### config.mk
export PLATFORM = asap7
export DESIGN_NAME = sevenseg_scan
export DESIGN_NICKNAME = d
export VERILOG_FILES = /design/src/rtl/sevenseg_scan.sv
export SDC_FILE = /design/constraint.sdc
export NUM_CORES = 1
export LEC_CHECK = 0
export BUFFER_PORTS_ARGS = -buffer_cell BUFx2_ASAP7_75t_R
export CAP_MARGIN = 20
export CORE_UTILIZATION = 45
export CORNER = BC
export DETAILED_ROUTE_END_ITERATION = 10
export PLACE_DENSITY = 0.65
export RECOVER_POWER = 25
export SLEW_MARGIN = 20
export SYNTH_ARGS = -nofsm -noshare
export SYNTH_HDL_FRONTEND = slang
export SYNTH_SLANG_ARGS = --single-unit
### constraint.sdc
# times in ps, capacitances in fF
create_clock -name clk -period 290 [get_ports clk]
set_clock_uncertainty 5 [all_clocks]
set_input_delay 29 -clock clk [delete_from_list [all_inputs] [get_ports clk]]
set_output_delay 29 -clock clk [all_outputs]
set_load 0.5 [all_outputs]
### src/rtl/sevenseg_scan.sv
// sevenseg_scan: multiplexed N-digit seven-segment driver with hex decode.
// One shared segment bus is time-shared across the digits by a free-running
// scan. Each slot starts with a short all-off guard window to suppress
// ghosting. Loads go into a shadow register and are committed only at a frame
// boundary, so a frame never shows a mix of old and new digits.
// Optional build macro: SEVENSEG_ZBLANK_EN enables leading-zero blanking.
module sevenseg_scan #(
  parameter int NDIGITS        = 4,
  parameter int REFRESH_DIV    = 1000,
  parameter int GUARD          = 2,
  parameter bit SEG_ACTIVE_LOW = 1'b1,
  parameter bit DIG_ACTIVE_LOW = 1'b1
) (
  input  logic                   clk,
  input  logic                   rst,
  input  logic                   load,
  input  logic [4*NDIGITS-1:0]   value,
  input  logic [NDIGITS-1:0]     dp_in,
  input  logic [NDIGITS-1:0]     blank,
  output logic                   a,
  output logic                   b,
  output logic                   c,
  output logic                   d,
  output logic                   e,
  output logic                   f,
  output logic                   g,
  output logic                   dp,
  output logic [NDIGITS-1:0]     an,
  output logic                   pending,
  output logic                   frame_tick
);

  localparam int PW = (REFRESH_DIV > 1) ? $clog2(REFRESH_DIV) : 1;
  localparam int IW = (NDIGITS > 1) ? $clog2(NDIGITS) : 1;
  localparam logic [PW-1:0] PCNT_LAST  = PW'(REFRESH_DIV - 1);
  localparam logic [PW-1:0] PCNT_GUARD = PW'(GUARD);
  localparam logic [IW-1:0] IDX_LAST   = IW'(NDIGITS - 1);

  // Idle ("dark") level of each output group; XOR with it applies polarity.
  localparam logic [6:0]         SEG_OFF = SEG_ACTIVE_LOW ? 7'h7f : 7'h00;
  localparam logic               DP_OFF  = SEG_ACTIVE_LOW;
  localparam logic [NDIGITS-1:0] AN_OFF  = DIG_ACTIVE_LOW ? {NDIGITS{1'b1}} : {NDIGITS{1'b0}};

  logic [PW-1:0]          pcnt;
  logic [IW-1:0]          idx;
  logic [4*NDIGITS-1:0]   active_value, shadow_value;
  logic [NDIGITS-1:0]     active_dp, shadow_dp;
  logic [NDIGITS-1:0]     active_blank, shadow_blank;

  logic                   slot_end;
  logic                   frame_end;
  logic                   commit;
  logic [3:0]             nib [NDIGITS];
  logic [3:0]             cur_nib;
  logic                   zero_blank;
  logic [6:0]             seg_lit;
  logic                   dp_lit;
  logic [NDIGITS-1:0]     an_lit;

  assign slot_end  = (pcnt == PCNT_LAST);
  assign frame_end = slot_end && (idx == IDX_LAST);
  assign commit    = frame_end && pending;

  // Lit-segment pattern {a,b,c,d,e,f,g} for one hex nibble.
  function automatic logic [6:0] decode(input logic [3:0] n);
    case (n)
      4'h0:    decode = 7'b1111110;
      4'h1:    decode = 7'b0110000;
      4'h2:    decode = 7'b1101101;
      4'h3:    decode = 7'b1111001;
      4'h4:    decode = 7'b0110011;
      4'h5:    decode = 7'b1011011;
      4'h6:    decode = 7'b1011111;
      4'h7:    decode = 7'b1110000;
      4'h8:    decode = 7'b1111111;
      4'h9:    decode = 7'b1111011;
      4'hA:    decode = 7'b1110111;
      4'hB:    decode = 7'b0011111;
      4'hC:    decode = 7'b1001110;
      4'hD:    decode = 7'b0111101;
      4'hE:    decode = 7'b1001111;
      default: decode = 7'b1000111;
    endcase
  endfunction

  genvar gi;
  generate
    for (gi = 0; gi < NDIGITS; gi++) begin : g_nib
      assign nib[gi] = active_value[4*gi +: 4];
    end
  endgenerate

  assign cur_nib = nib[idx];

`ifdef SEVENSEG_ZBLANK_EN
  // A digit is a leading zero when it and every digit above it are zero;
  // digit 0 always shows so a zero value still displays "0".
  logic [NDIGITS-1:0] nonzero;
  logic [NDIGITS-1:0] lead_zero;
  generate
    for (gi = 0; gi < NDIGITS; gi++) begin : g_zb
      assign nonzero[gi] = |nib[gi];
      if (gi == 0) begin : g_d0
        assign lead_zero[gi] = 1'b0;
      end else begin : g_dn
        assign lead_zero[gi] = ~|nonzero[NDIGITS-1:gi];
      end
    end
  endgenerate
  assign zero_blank = lead_zero[idx];
`else
  assign zero_blank = 1'b0;
`endif

  // Prescaler and digit index; frame_tick marks the wrap back to digit 0.
  always_ff @(posedge clk or posedge rst) begin
    if (rst) begin
      pcnt       <= '0;
      idx        <= '0;
      frame_tick <= 1'b0;
    end else begin
      frame_tick <= frame_end;
      if (slot_end) begin
        pcnt <= '0;
        idx  <= frame_end ? '0 : idx + 1'b1;
      end else begin
        pcnt <= pcnt + 1'b1;
      end
    end
  end

  // Shadow/active double buffer; a load on the commit edge lands in shadow
  // after the old shadow has been committed, so it waits a further frame.
  always_ff @(posedge clk or posedge rst) begin
    if (rst) begin
      active_value <= '0;
      active_dp    <= '0;
      active_blank <= '0;
      shadow_value <= '0;
      shadow_dp    <= '0;
      shadow_blank <= '0;
      pending      <= 1'b0;
    end else begin
      if (commit) begin
        active_value <= shadow_value;
        active_dp    <= shadow_dp;
        active_blank <= shadow_blank;
      end
      if (load) begin
        shadow_value <= value;
        shadow_dp    <= dp_in;
        shadow_blank <= blank;
      end
      if (load) begin
        pending <= 1'b1;
      end else if (commit) begin
        pending <= 1'b0;
      end
    end
  end

  // Logical (polarity-free) view of what the current slot should show.
  always_comb begin
    seg_lit = 7'h00;
    dp_lit  = 1'b0;
    an_lit  = '0;
    if (pcnt >= PCNT_GUARD) begin
      for (int i = 0; i < NDIGITS; i++) begin
        an_lit[i] = (idx == IW'(i));
      end
      if (!active_blank[idx]) begin
        seg_lit = zero_blank ? 7'h00 : decode(cur_nib);
        dp_lit  = active_dp[idx];
      end
    end
  end

  // Registered pin drivers with polarity applied last.
  always_ff @(posedge clk or posedge rst) begin
    if (rst) begin
      {a, b, c, d, e, f, g} <= SEG_OFF;
      dp                    <= DP_OFF;
      an                    <= AN_OFF;
    end else begin
      {a, b, c, d, e, f, g} <= seg_lit ^ SEG_OFF;
      dp                    <= dp_lit ^ DP_OFF;
      an                    <= an_lit ^ AN_OFF;
    end
  end

endmodule

* After elaboration in Yosys (flattened, before gate mapping)
Memories as Yosys holds them, arrays and structs flattened.
Index checks and enable logic that the tools add are counted.
** Word-level totals
- Output and inout port bits :: 14
- Input bits :: 27
- Memories :: 1
- ROM bits :: 112
- Logic and storage cells :: 53
- Register bits :: 74
** Operators by class
- $add $sub $neg :: 2
- Equality and inequality tests :: 4
- Reduce and logical (&&, ||, !) cells :: 4
- Muxes and demuxes :: 16
- $lt $le $gt $ge :: 3
- Bitwise gates (word level) :: 4
** Memory list
- (name not given) :: words 16, width 7, rd ports 1, clocked after memory_dff 0, wr ports 0, RTL line 66 : case (n)
** Operators with widths (number)
- $mux W7 :: 2
- $mux W4 :: 3
- $add A10 B1 Y10 const B :: 1
- $eq A10 B10 Y1 const B :: 1
- $ge A10 B2 Y1 const B :: 1
- $mux W10 :: 1
- $bmux W4 S2 :: 1
- $not A7 Y7 :: 1
- $mux W1 :: 6
- $bmux W1 S2 :: 2
- $eq A2 B2 Y1 const B :: 2
- $not A4 Y4 :: 1
- $ge A3 B3 Y1 const B :: 1
- $lt A2 B3 Y1 const B :: 1
- $not A2 Y3 :: 1
- $add A2 B1 Y2 const B :: 1
- $eq A2 B1 Y1 const B :: 1
- $logic_and A1 B1 Y1 :: 2
- $logic_not A2 Y1 :: 1
- $mux W2 :: 1
- $reduce_bool A2 Y1 :: 1
- $not A1 Y1 :: 1

* Logic depth before layout (Yosys ltp)
Gate-level depths: netlist (run 1).
An unclocked memory read counts as a cell.
- Depth in word-level cells :: 8
- Gate-level depth with buffers :: 7
- Mapped depth without buffers :: 5

* Least setup slack after synthesis (run 1)
OpenSTA, ideal clock, no wires.
- Path type :: flip-flop to flip-flop
- Start point :: reg pcnt[0]
- End point :: reg active_value[15]
- Arrival time :: 193.9 ps
- Buffers on the path :: 2
- Required time :: 269.8 ps
- Clock period less this slack :: 214.1 ps
- Setup time :: 15.2 ps
- Path slack :: 75.9 ps
- Cell stages (with the launch flop) :: 8
- Path through :: DFFASRHQNx1 -> OR3x2 -> OR5x1 -> BUFx6f -> OR2x6 -> BUFx12f -> AND2x4 -> AOI21x1
** On the way
- Cells in the longest elaborated chain, start to end :: 3
** RTL lines
- start: declaration :: RTL line 44 : logic [PW-1:0] pcnt;
- start signal: assignment :: RTL line 127 : pcnt <= pcnt + 1'b1;
- $eq A10 B10 Y1 :: RTL line 60 : assign slot_end = (pcnt == PCNT_LAST);
- $logic_and A1 B1 Y1 :: RTL line 61 : assign frame_end = slot_end && (idx == IDX_LAST);
- $logic_and A1 B1 Y1 :: RTL line 62 : assign commit = frame_end && pending;
- end signal: assignment :: RTL line 145 : active_value <= shadow_value;
- end: declaration :: RTL line 46 : logic [4*NDIGITS-1:0] active_value, shadow_value;
Every way passes these cells.
A chain may end at the register's enable or synchronous reset.

* Worst setup path in the final report (run 1)
- Start point :: reg pcnt[0]
- End point :: reg active_value[7]
The elaborated chain is that of the path after synthesis.

==> metrics.txt, run 1 <==
Setup TNS=0 ps; Port Buf Inserts=40; Crit path required time=317 ps; Clk Latency, worst-skew pair=46 ps; gr ovfl total=0; # diodes=0; status=complete, but fails checks; largest area contributor in the synthesized netlist=DFFASRHQNx1; total detailed-routing wirelength=822 um; post-synthesis sequential area ratio=53.2%; r2r startpoint=pcnt[0]; VDD IR max=3.98 mV; ranking of synthesized cells by area=DFFASRHQNx1, AND2x2, NAND2x1; Routed Antenna Nets=0; Final Non-Filler Cells=557; vias in the first global route=2997; setup violators final=0; Cells after Synth=316; Post-DP HPWL=570 um; largest net degree at the start of global routing=46; Max Clk Rate=4.15 GHz; Pwr Density=9490 mW/mm2; Yosys reg bits=74; final hold violations=0; CTS max path bufs=2; ys flop type=DFFASRHQNx1; WL/cell=1.48 um; Least-Margin Pin Slew=302 ps; startpoint types=flop; WHS Path Cells=3; vias per cell=5.94; critical path endpoint category=flop; WS Path Type=flop to flop; IO Pins=41; Hold Path Sink=shadow_blank[2]; RSZ-0062 raised after global routing=no; launch point of the worst hold path=blank[2]; layout cell share with drive strength beyond 1=41.8%; initial DRC count=93; CP Data Arrival Time=268 ps; fin crit share=83.2%; Final nets=502; Inst Count DP=497; max-cap violations=1; std cell rows=39; residual DRC count=0; min Tclk post-route=241 ps; final RePlAce weighted congestion=0.516; reg2reg end=active_value[7]; failing checks=max-capacitance violations; count leader, synth=DFFASRHQNx1; Die X=12.8 um; Slew headroom=5.68%; LEAKAGE=0.0331 uW; global-route wire length before repair=1360 um; H-tree level count=3; Initial Utilization=46.4%; M3 wire length=394 um; Async S/R FF share, synth=100%; Global Route Usage Sum=6.32%; Clock transition at path regs=16 ps; top cells by count, synth=DFFASRHQNx1, AND2x2, NAND2x1; Crit Path Max Fanout=24; Resize count post-CTS=0; Syn-to-layout area delta=23.5%; Root Buffer Master=BUFx4; mapped cell area=52.8 um2; Initial DRT Pass Iterations=4; r2r worst-path depth=5; wire length on M4=60 um; reg2reg setup slack=49 ps; Die ar.=165 um2; clock sink count=74; Num CTS Buffers=9; share of the synthesized area in the top cell type=53.2%; CTS tree=built; final max-slew violation count=0; Yosys cell types=35; Ys Warns=1; Die Height=12.8 um; Core Area=114 um2; via count=3309; M2 wire length=346 um; Worst Hold Class=primary input to flop; Syn Area/Cell=0.167 um2
==> worst max path at each step <==
stage,startpoint,endpoint,cells past startpoint
after detailed placement,pcnt[0],active_value[10],5
after global placement,pcnt[0],active_value[2],5
after floorplan,rst,a,1
final,pcnt[0],active_value[7],5
after global routing,pcnt[0],active_value[9],5
after CTS,pcnt[0],active_value[10],5
==> power by group <==
group | leakage (uW) | switching, uW | internal (uW)
clock network | 0.00143 | 126 | 146
registers | 0.00819 | 10.5 | 273
logic | 0.0235 | 32.0 | 31.0
==> routing by layer <==
metal	GRT usage, %	share of wire [%]
M7	0	0
M6	0	0
M5	2.58	2.6
M4	1.99	7.3
M3	11.7	48
M2	15.0	42
==> area by class of cell <==
type	instances	area, um2
Fill cell	586	48.6
Sequential cell	74	28.1
Multi-Input combinational cell	201	22.0
Clock inverter	1	0.0729
Timing Repair Buffer	90	6.75
Clock buffer	14	1.71
Tap cell	78	2.27
Inverter	25	1.11
Tie cell	74	3.24
==> logic make-up after synthesis <==
| group | synth area share (%) |
|---|---|
| other | 0.0829 |
| AND/OR/NAND/NOR | 19.4 |
| adder cells (fa/ha/maj) | 0.249 |
| XOR/XNOR | 2.13 |
| flip-flops | 53.2 |
| buffers and inverters | 5.09 |
| AO/OA/AOI/OAI | 19.9 |
==> layout by cell type, fill, tap and decap left out, types with 9 or more instances in the layout <==
master and n:
OR3x1 10, NAND2x1 35, BUFx4 9, DFFASRHQNx1 74, AOI21x1 24, INVx1 24, BUFx2 87, AND2x2 35
OA21x2 24, TIEHIx1 74
==> repair_timing <==
action,in CTS,in global routing
hold buffers,25,20
hold endpoints to repair,25,20
setup buffers,0,0
setup endpoints to repair,0,0
==> registers in the layout, summed over array words and instances, names as in the netlist <==
register,count
active_value,16
shadow_value,16
pcnt,10
active_blank,4
active_dp,4
an,4
shadow_blank,4
shadow_dp,4
idx,2
a,1
b,1
c,1
d,1
dp,1
e,1
f,1
frame_tick,1
g,1
pending,1
==> critical path, stage by stage, from the launching register on <==
cell and delay, ps:
DFFASRHQNx1 54, OR3x2 35, OR5x1 61, OR2x6 38, AND2x2 21, AOI21x1 9
==> stage by stage <==
stage	setup WS, ps	hold slack (ps)	total power, uW	util (%)	instance area [um2]
after floorplan	48.6	25.3	329	-	55.9
after global placement	56.4	34.2	339	52.9	60.1
after detailed placement	52.6	34.4	340	52.9	60.1
after CTS	49.9	0.558	616	56.0	63.7
after global routing	40.1	-0.140	639	57.3	65.2
final	48.8	2.59	619	57.3	65.2
(Power assumes the default switching activity.)
==> run 2: changes to the inputs <==
- clock period: 290 -> 239 ps (I/O delays scaled with it)
==> run 2 against run 1 <==
Effect of this change: the run now ends clean; final area up 1.1%; core utilization up 0.60 points; final cell count up 2.2%; sequential share of layout area down 0.45 points; routed wire length up 0.36%; flip-flop and latch count unchanged; register-to-register slack worse by 33 ps; global-route usage up 0.28 points; setup slack worse by 33 ps; maximum frequency up 8.1%; combinational power up 25%; clock-buffer cell count down 2; critical endpoint is now active_value[10].
==> metrics.txt, run 2 (same netlist as run 1, synthesis figures left out) <==
initial DRC count=54 (-42%); Final nets=514 (+2.4%); H-tree level count=3 (unchanged); Util after Layout=57.9% (+0.60 points); LEAKAGE=0.0338 uW (+2.0%); CTS max path bufs=2 (unchanged); critical path's top delay family=simple AND/OR/NAND/NOR gates; Slew headroom=18.4% (+13 points); layout cell share with drive strength beyond 1=43.2% (+1.4 points); Post-DP HPWL=589 um (+3.2%); Global Route Usage Sum=6.60% (+0.28 points); startpoint types=flop; gr ovfl total=0 (unchanged); filler cell count in the final layout=592 (+1.0%); Inst Count DP=504 (+1.4%); Max Clk Rate=4.48 GHz (+8.1%); final RePlAce weighted congestion=0.526 (+2.0%); setup violators final=0 (unchanged); Clock transition at path regs=18 ps (+2 ps); IO Pins=41 (unchanged); Placed Area=60.7 um2 (+0.92%); Least-Margin Pin Slew=261 ps (-40.8 ps); WS Path Type=flop to flop; Num CTS Buffers=9 (unchanged); Root Buffer Master=BUFx4; Worst Hold Class=primary input to flop; Die ar.=165 um2 (unchanged); largest net degree at the start of global routing=40 (-13%); Routed Antenna Nets=0 (unchanged); fin crit share=93.4% (+10 points); Pwr Density=11000 mW/mm2 (+16%); global-route wire length before repair=1420 um (+4.3%); CP max-delay cell=DFFASRHQNx1; Syn-to-layout area delta=24.8%; Initial Utilization=46.4% (unchanged); final max-slew violation count=0 (unchanged); Clk Latency, worst-skew pair=47 ps (about the same); part of the power in registers=47.5% (+1.7 points); Final Non-Filler Cells=569 (+2.2%); crit path buf inv count=0 (unchanged); registers with the most flip-flops=active_value x16, shadow_value x16, pcnt x10; commonest non-fill, non-tap cell in the layout=BUFx2; Core Area=114 um2 (unchanged); Port Buf Inserts=40 (unchanged); # diodes=0 (unchanged); vias in the first global route=3107 (+3.7%); Die X=12.8 um (unchanged); Psw=216 uW (+28%); cells along the critical path=OR3x1, OR5x1, OR2x6, AND2x2, AOI21x1; vias per cell=5.84 (-1.7%); Die Height=12.8 um (unchanged); Worst path max stage delay=54 ps (-7 ps); Setup TNS=0 ps (unchanged); max-cap violations=0 (-1); Crit Path Max Fanout=24 (unchanged); Clock power frac=41.6% (-2.4 points); CTS tree=built; VDD IR max=4.28 mV (+7.6%); area of the multi-input gates=22.0 um2 (unchanged); min Tclk post-route=223 ps (-18.1 ps); Post-Layout Inst Area=65.9 um2 (+1.1%); std cell rows=39 (unchanged); via count=3324 (+0.45%); Fin Hold WS=7.18 ps (+4.59 ps); Net Sw Frac=29.9% (+2.6 points); most frequent cells in the layout=BUFx2, DFFASRHQNx1, TIEHIx1; Initial DRT Pass Iterations=2 (-2); status=finished, final reports clean; Comb power frac=10.9% (+0.7 points); CP Data Arrival Time=251 ps (-17 ps); WL/cell=1.45 um (-1.8%); RSZ-0062 raised after global routing=no; critical path endpoint category=flop; FF+latch area=28.1 um2 (unchanged); residual DRC count=0 (unchanged); clock sink count=74 (unchanged); final hold violations=0 (unchanged); Pint=507 uW (+13%); Crit path required time=267 ps (-50 ps); total detailed-routing wirelength=825 um (+0.36%)
-- run 2: cell count changes in the layout (fill, tap and decap cells not counted), sizes merged --
cell,change
BUF,+10
INV,+2
-- run 2: final timing paths --
path,cells past startpoint,slack (ps),from,endpoint
min,4,7,value[12],shadow_value[12]
max reg2reg,5,16,pcnt[6],active_value[10]
min reg2reg,1,32,shadow_dp[3],active_dp[3]
max in group asynchronous,3,96,rst,shadow_value[13]
max,5,16,pcnt[6],active_value[10]
min in group asynchronous,2,38,rst,shadow_value[11]
-- run 2: what timing repair did --
item | CTS | global route
setup buffers | 0 | 0
endpoints found under the hold margin | 25 | 0
hold buffers | 50 | 0
gates resized for setup | 0 | 0
-- run 2: final cells by class --
cell class / instances / share of cell area [%]
sequential: 74 / 42.6
multi-input combinational: 201 / 33.4
timing repair buffer: 102 / 11.6
tie: 74 / 4.91
tap: 78 / 3.45
clock buffer: 12 / 1.97
inverter: 25 / 1.68
clock inverter: 3 / 0.421
-- run 2: power by group through the flow --
stage	sequential [uW]	combinational (uW)	clock [uW]
2_1_floorplan	352	46.8	0
3_3_place_gp	352	60.3	0
3_5_place_dp	353	61.1	0
4_1_cts	344	78.7	304
5_1_grt	344	83.9	319
6_report	343	79.0	301
-- run 2: tightest hold or removal path: stages --
cell and delay, ps:
BUFx2 10, BUFx2 12, BUFx2 12, OA21x2 15
-- run 2: metrics by stage --
stage / total power [uW] / worst slack, ps
finish: 723 / 15.9
global route: 747 / 10.5
CTS: 726 / 19.7
detailed placement: 414 / 22.3
global placement: 413 / 26.9
floorplan: 399 / 2.75
-- run 2: layer usage --
metal | share of wire, % | wire (um) | vias up | track usage [%]
M5 | 2.8 | 23 | 0 | 2.38
M7 | 0 | 0 | - | 0
M3 | 47 | 389 | 118 | 12.2
M4 | 7.6 | 63 | 26 | 2.57
M2 | 42 | 349 | 1850 | 15.5
M1 | - | - | 1330 | -
M6 | 0 | 0 | 0 | 0
==> run 3: changes to the inputs <==
- SKIP_CTS_REPAIR_TIMING: not set -> 1
- SLEW_MARGIN: 20 -> 10
- clock period: 239 -> 285 ps (I/O delays scaled with it)
==> run 3 against run 2 <==
Effect of this change: sequential share of layout area is 0.14 points higher; non-clock buffer count down 7; setup slack better by 25 ps; clock-buffer cell count grew 1; final area shrank 0.33%; the flow now finishes with violations (max-capacitance violations); largest power group unchanged; maximum frequency down 8.6%; worst hold slack got worse by 3.9 ps; die area unchanged; clock power fell by 5%.
==> metrics.txt, run 3 (same netlist as run 1, synthesis figures left out) <==
status=complete, but fails checks; failing checks=max-capacitance violations; Post-DP HPWL=588 um (-0.12%); # diodes=0 (unchanged); Tot Pwr=639 uW (-12%); Initial Utilization=46.4% (unchanged); setup violators final=0 (unchanged); Die ar.=165 um2 (unchanged); Crit Path Max Fanout=24 (unchanged); global-route wire length before repair=1370 um (-4.0%); initial DRC count=62 (+15%); critical path endpoint category=flop; H-tree level count=3 (unchanged); layout cell share with drive strength beyond 1=42.5% (-0.70 points); Clk Latency, worst-skew pair=47 ps (about the same); CTS max path bufs=2 (unchanged); fin crit share=85.7% (-7.7 points); final hold violations=0 (unchanged); Initial DRT Pass Iterations=3 (+1); Num CTS Buffers=9 (unchanged); Max Clk Rate=4.09 GHz (-8.6%); WHS Path Cells=3 (-1); max-cap violations=1 (+1); LEAKAGE=0.0334 uW (-1.0%); Pwr Density=9740 mW/mm2 (-11%); Port Buf Inserts=40 (unchanged); IO Pins=41 (unchanged); min Tclk post-route=244 ps (+21.1 ps); clock sink count=74 (unchanged); Syn-to-layout area delta=24.4%; Global Route Usage Sum=6.41% (-0.19 points); Worst Hold Class=primary input to flop; Slew headroom=5.59% (-13 points); via count=3305 (-0.57%); gr ovfl total=0 (unchanged); Clock transition at path regs=17 ps (about the same); commonest non-fill, non-tap cell in the layout=BUFx2; Die X=12.8 um (unchanged); WL/cell=1.48 um (+2.4%); M2 wire length=333 um (-4.6%); residual DRC count=0 (unchanged); std cell rows=39 (unchanged); CTS tree=built; startpoint types=flop; final RePlAce weighted congestion=0.508 (-3.4%); final max-slew violation count=0 (unchanged); Root Buffer Master=BUFx4; Core Area=114 um2 (unchanged); reg2reg setup slack=41 ps (+25 ps); Setup TNS=0 ps (unchanged); largest net degree at the start of global routing=46 (+15%); registers with the most flip-flops=active_value x16, shadow_value x16, pcnt x10; RSZ-0062 raised after global routing=no; Routed Antenna Nets=0 (unchanged); vias in the first global route=2899 (-6.7%); most frequent cells in the layout=BUFx2, DFFASRHQNx1, TIEHIx1; Least-Margin Pin Slew=302 ps (+41.1 ps); CP Data Arrival Time=272 ps (+21 ps); Die Height=12.8 um (unchanged); VDD IR max=4.45 mV (+3.9%); r2r worst-path depth=5 (unchanged); Final nets=507 (-1.4%); M3 wire length=411 um (+5.7%); total detailed-routing wirelength=836 um (+1.3%); Crit path required time=313 ps (+46 ps); wire length on M4=65 um (+3.2%); WS Path Type=flop to flop; vias per cell=5.87 (+0.49%)
[run 3: critical path, stage by stage, from the launching register on]
cell	delay (ps)
DFFASRHQNx1	54
OR3x2	35
OR5x1	61
OR2x6	36
AND2x2	23
AOI21x1	9
[run 3: cell type report]
cell class	instances	area [um2]
fillers	586	48.1
flip-flops and latches	74	28.1
multi-input cells	201	22.0
repair buffers	95	7.13
tie cells	74	3.24
well taps	78	2.27
clock buffers	13	1.63
inverters	25	1.11
clock inverters	3	0.233
[run 3: worst paths after layout]
kind	startpoint	end
setup / recovery	pcnt[0]	active_value[10]
hold / removal	load	pending
setup reg to reg	pcnt[0]	active_value[10]
hold reg to reg	shadow_dp[3]	active_dp[3]
max in group asynchronous	rst	shadow_value[6]
min in group asynchronous	rst	pending
[run 3: per-stage QoR]
stage,hold WS (ps),setup WS (ps),area [um2],util [%],std cells
6_report,3.26,40.8,65.6,57.7,563
5_1_grt,1.38,33.9,65.6,57.7,563
4_1_cts,-12.5,43.8,62.1,54.6,514
3_5_place_dp,34.4,46.7,60.2,52.9,498
3_3_place_gp,34.2,50.9,60.2,52.9,498
2_1_floorplan,24.8,44.1,55.9,-,389
[run 3: layer usage]
metal	track usage, %	part of all wire (%)
M7	0	0
M6	0	0
M5	2.71	3.1
M4	2.40	7.8
M3	11.7	49
M2	15.0	40
[run 3: where the power goes]
group          switching (uW)  internal [uW]  total [uW]
registers                10.8            277         288
clock network             137            148         286
logic                    33.0           32.5        65.6
total                     181            458         639
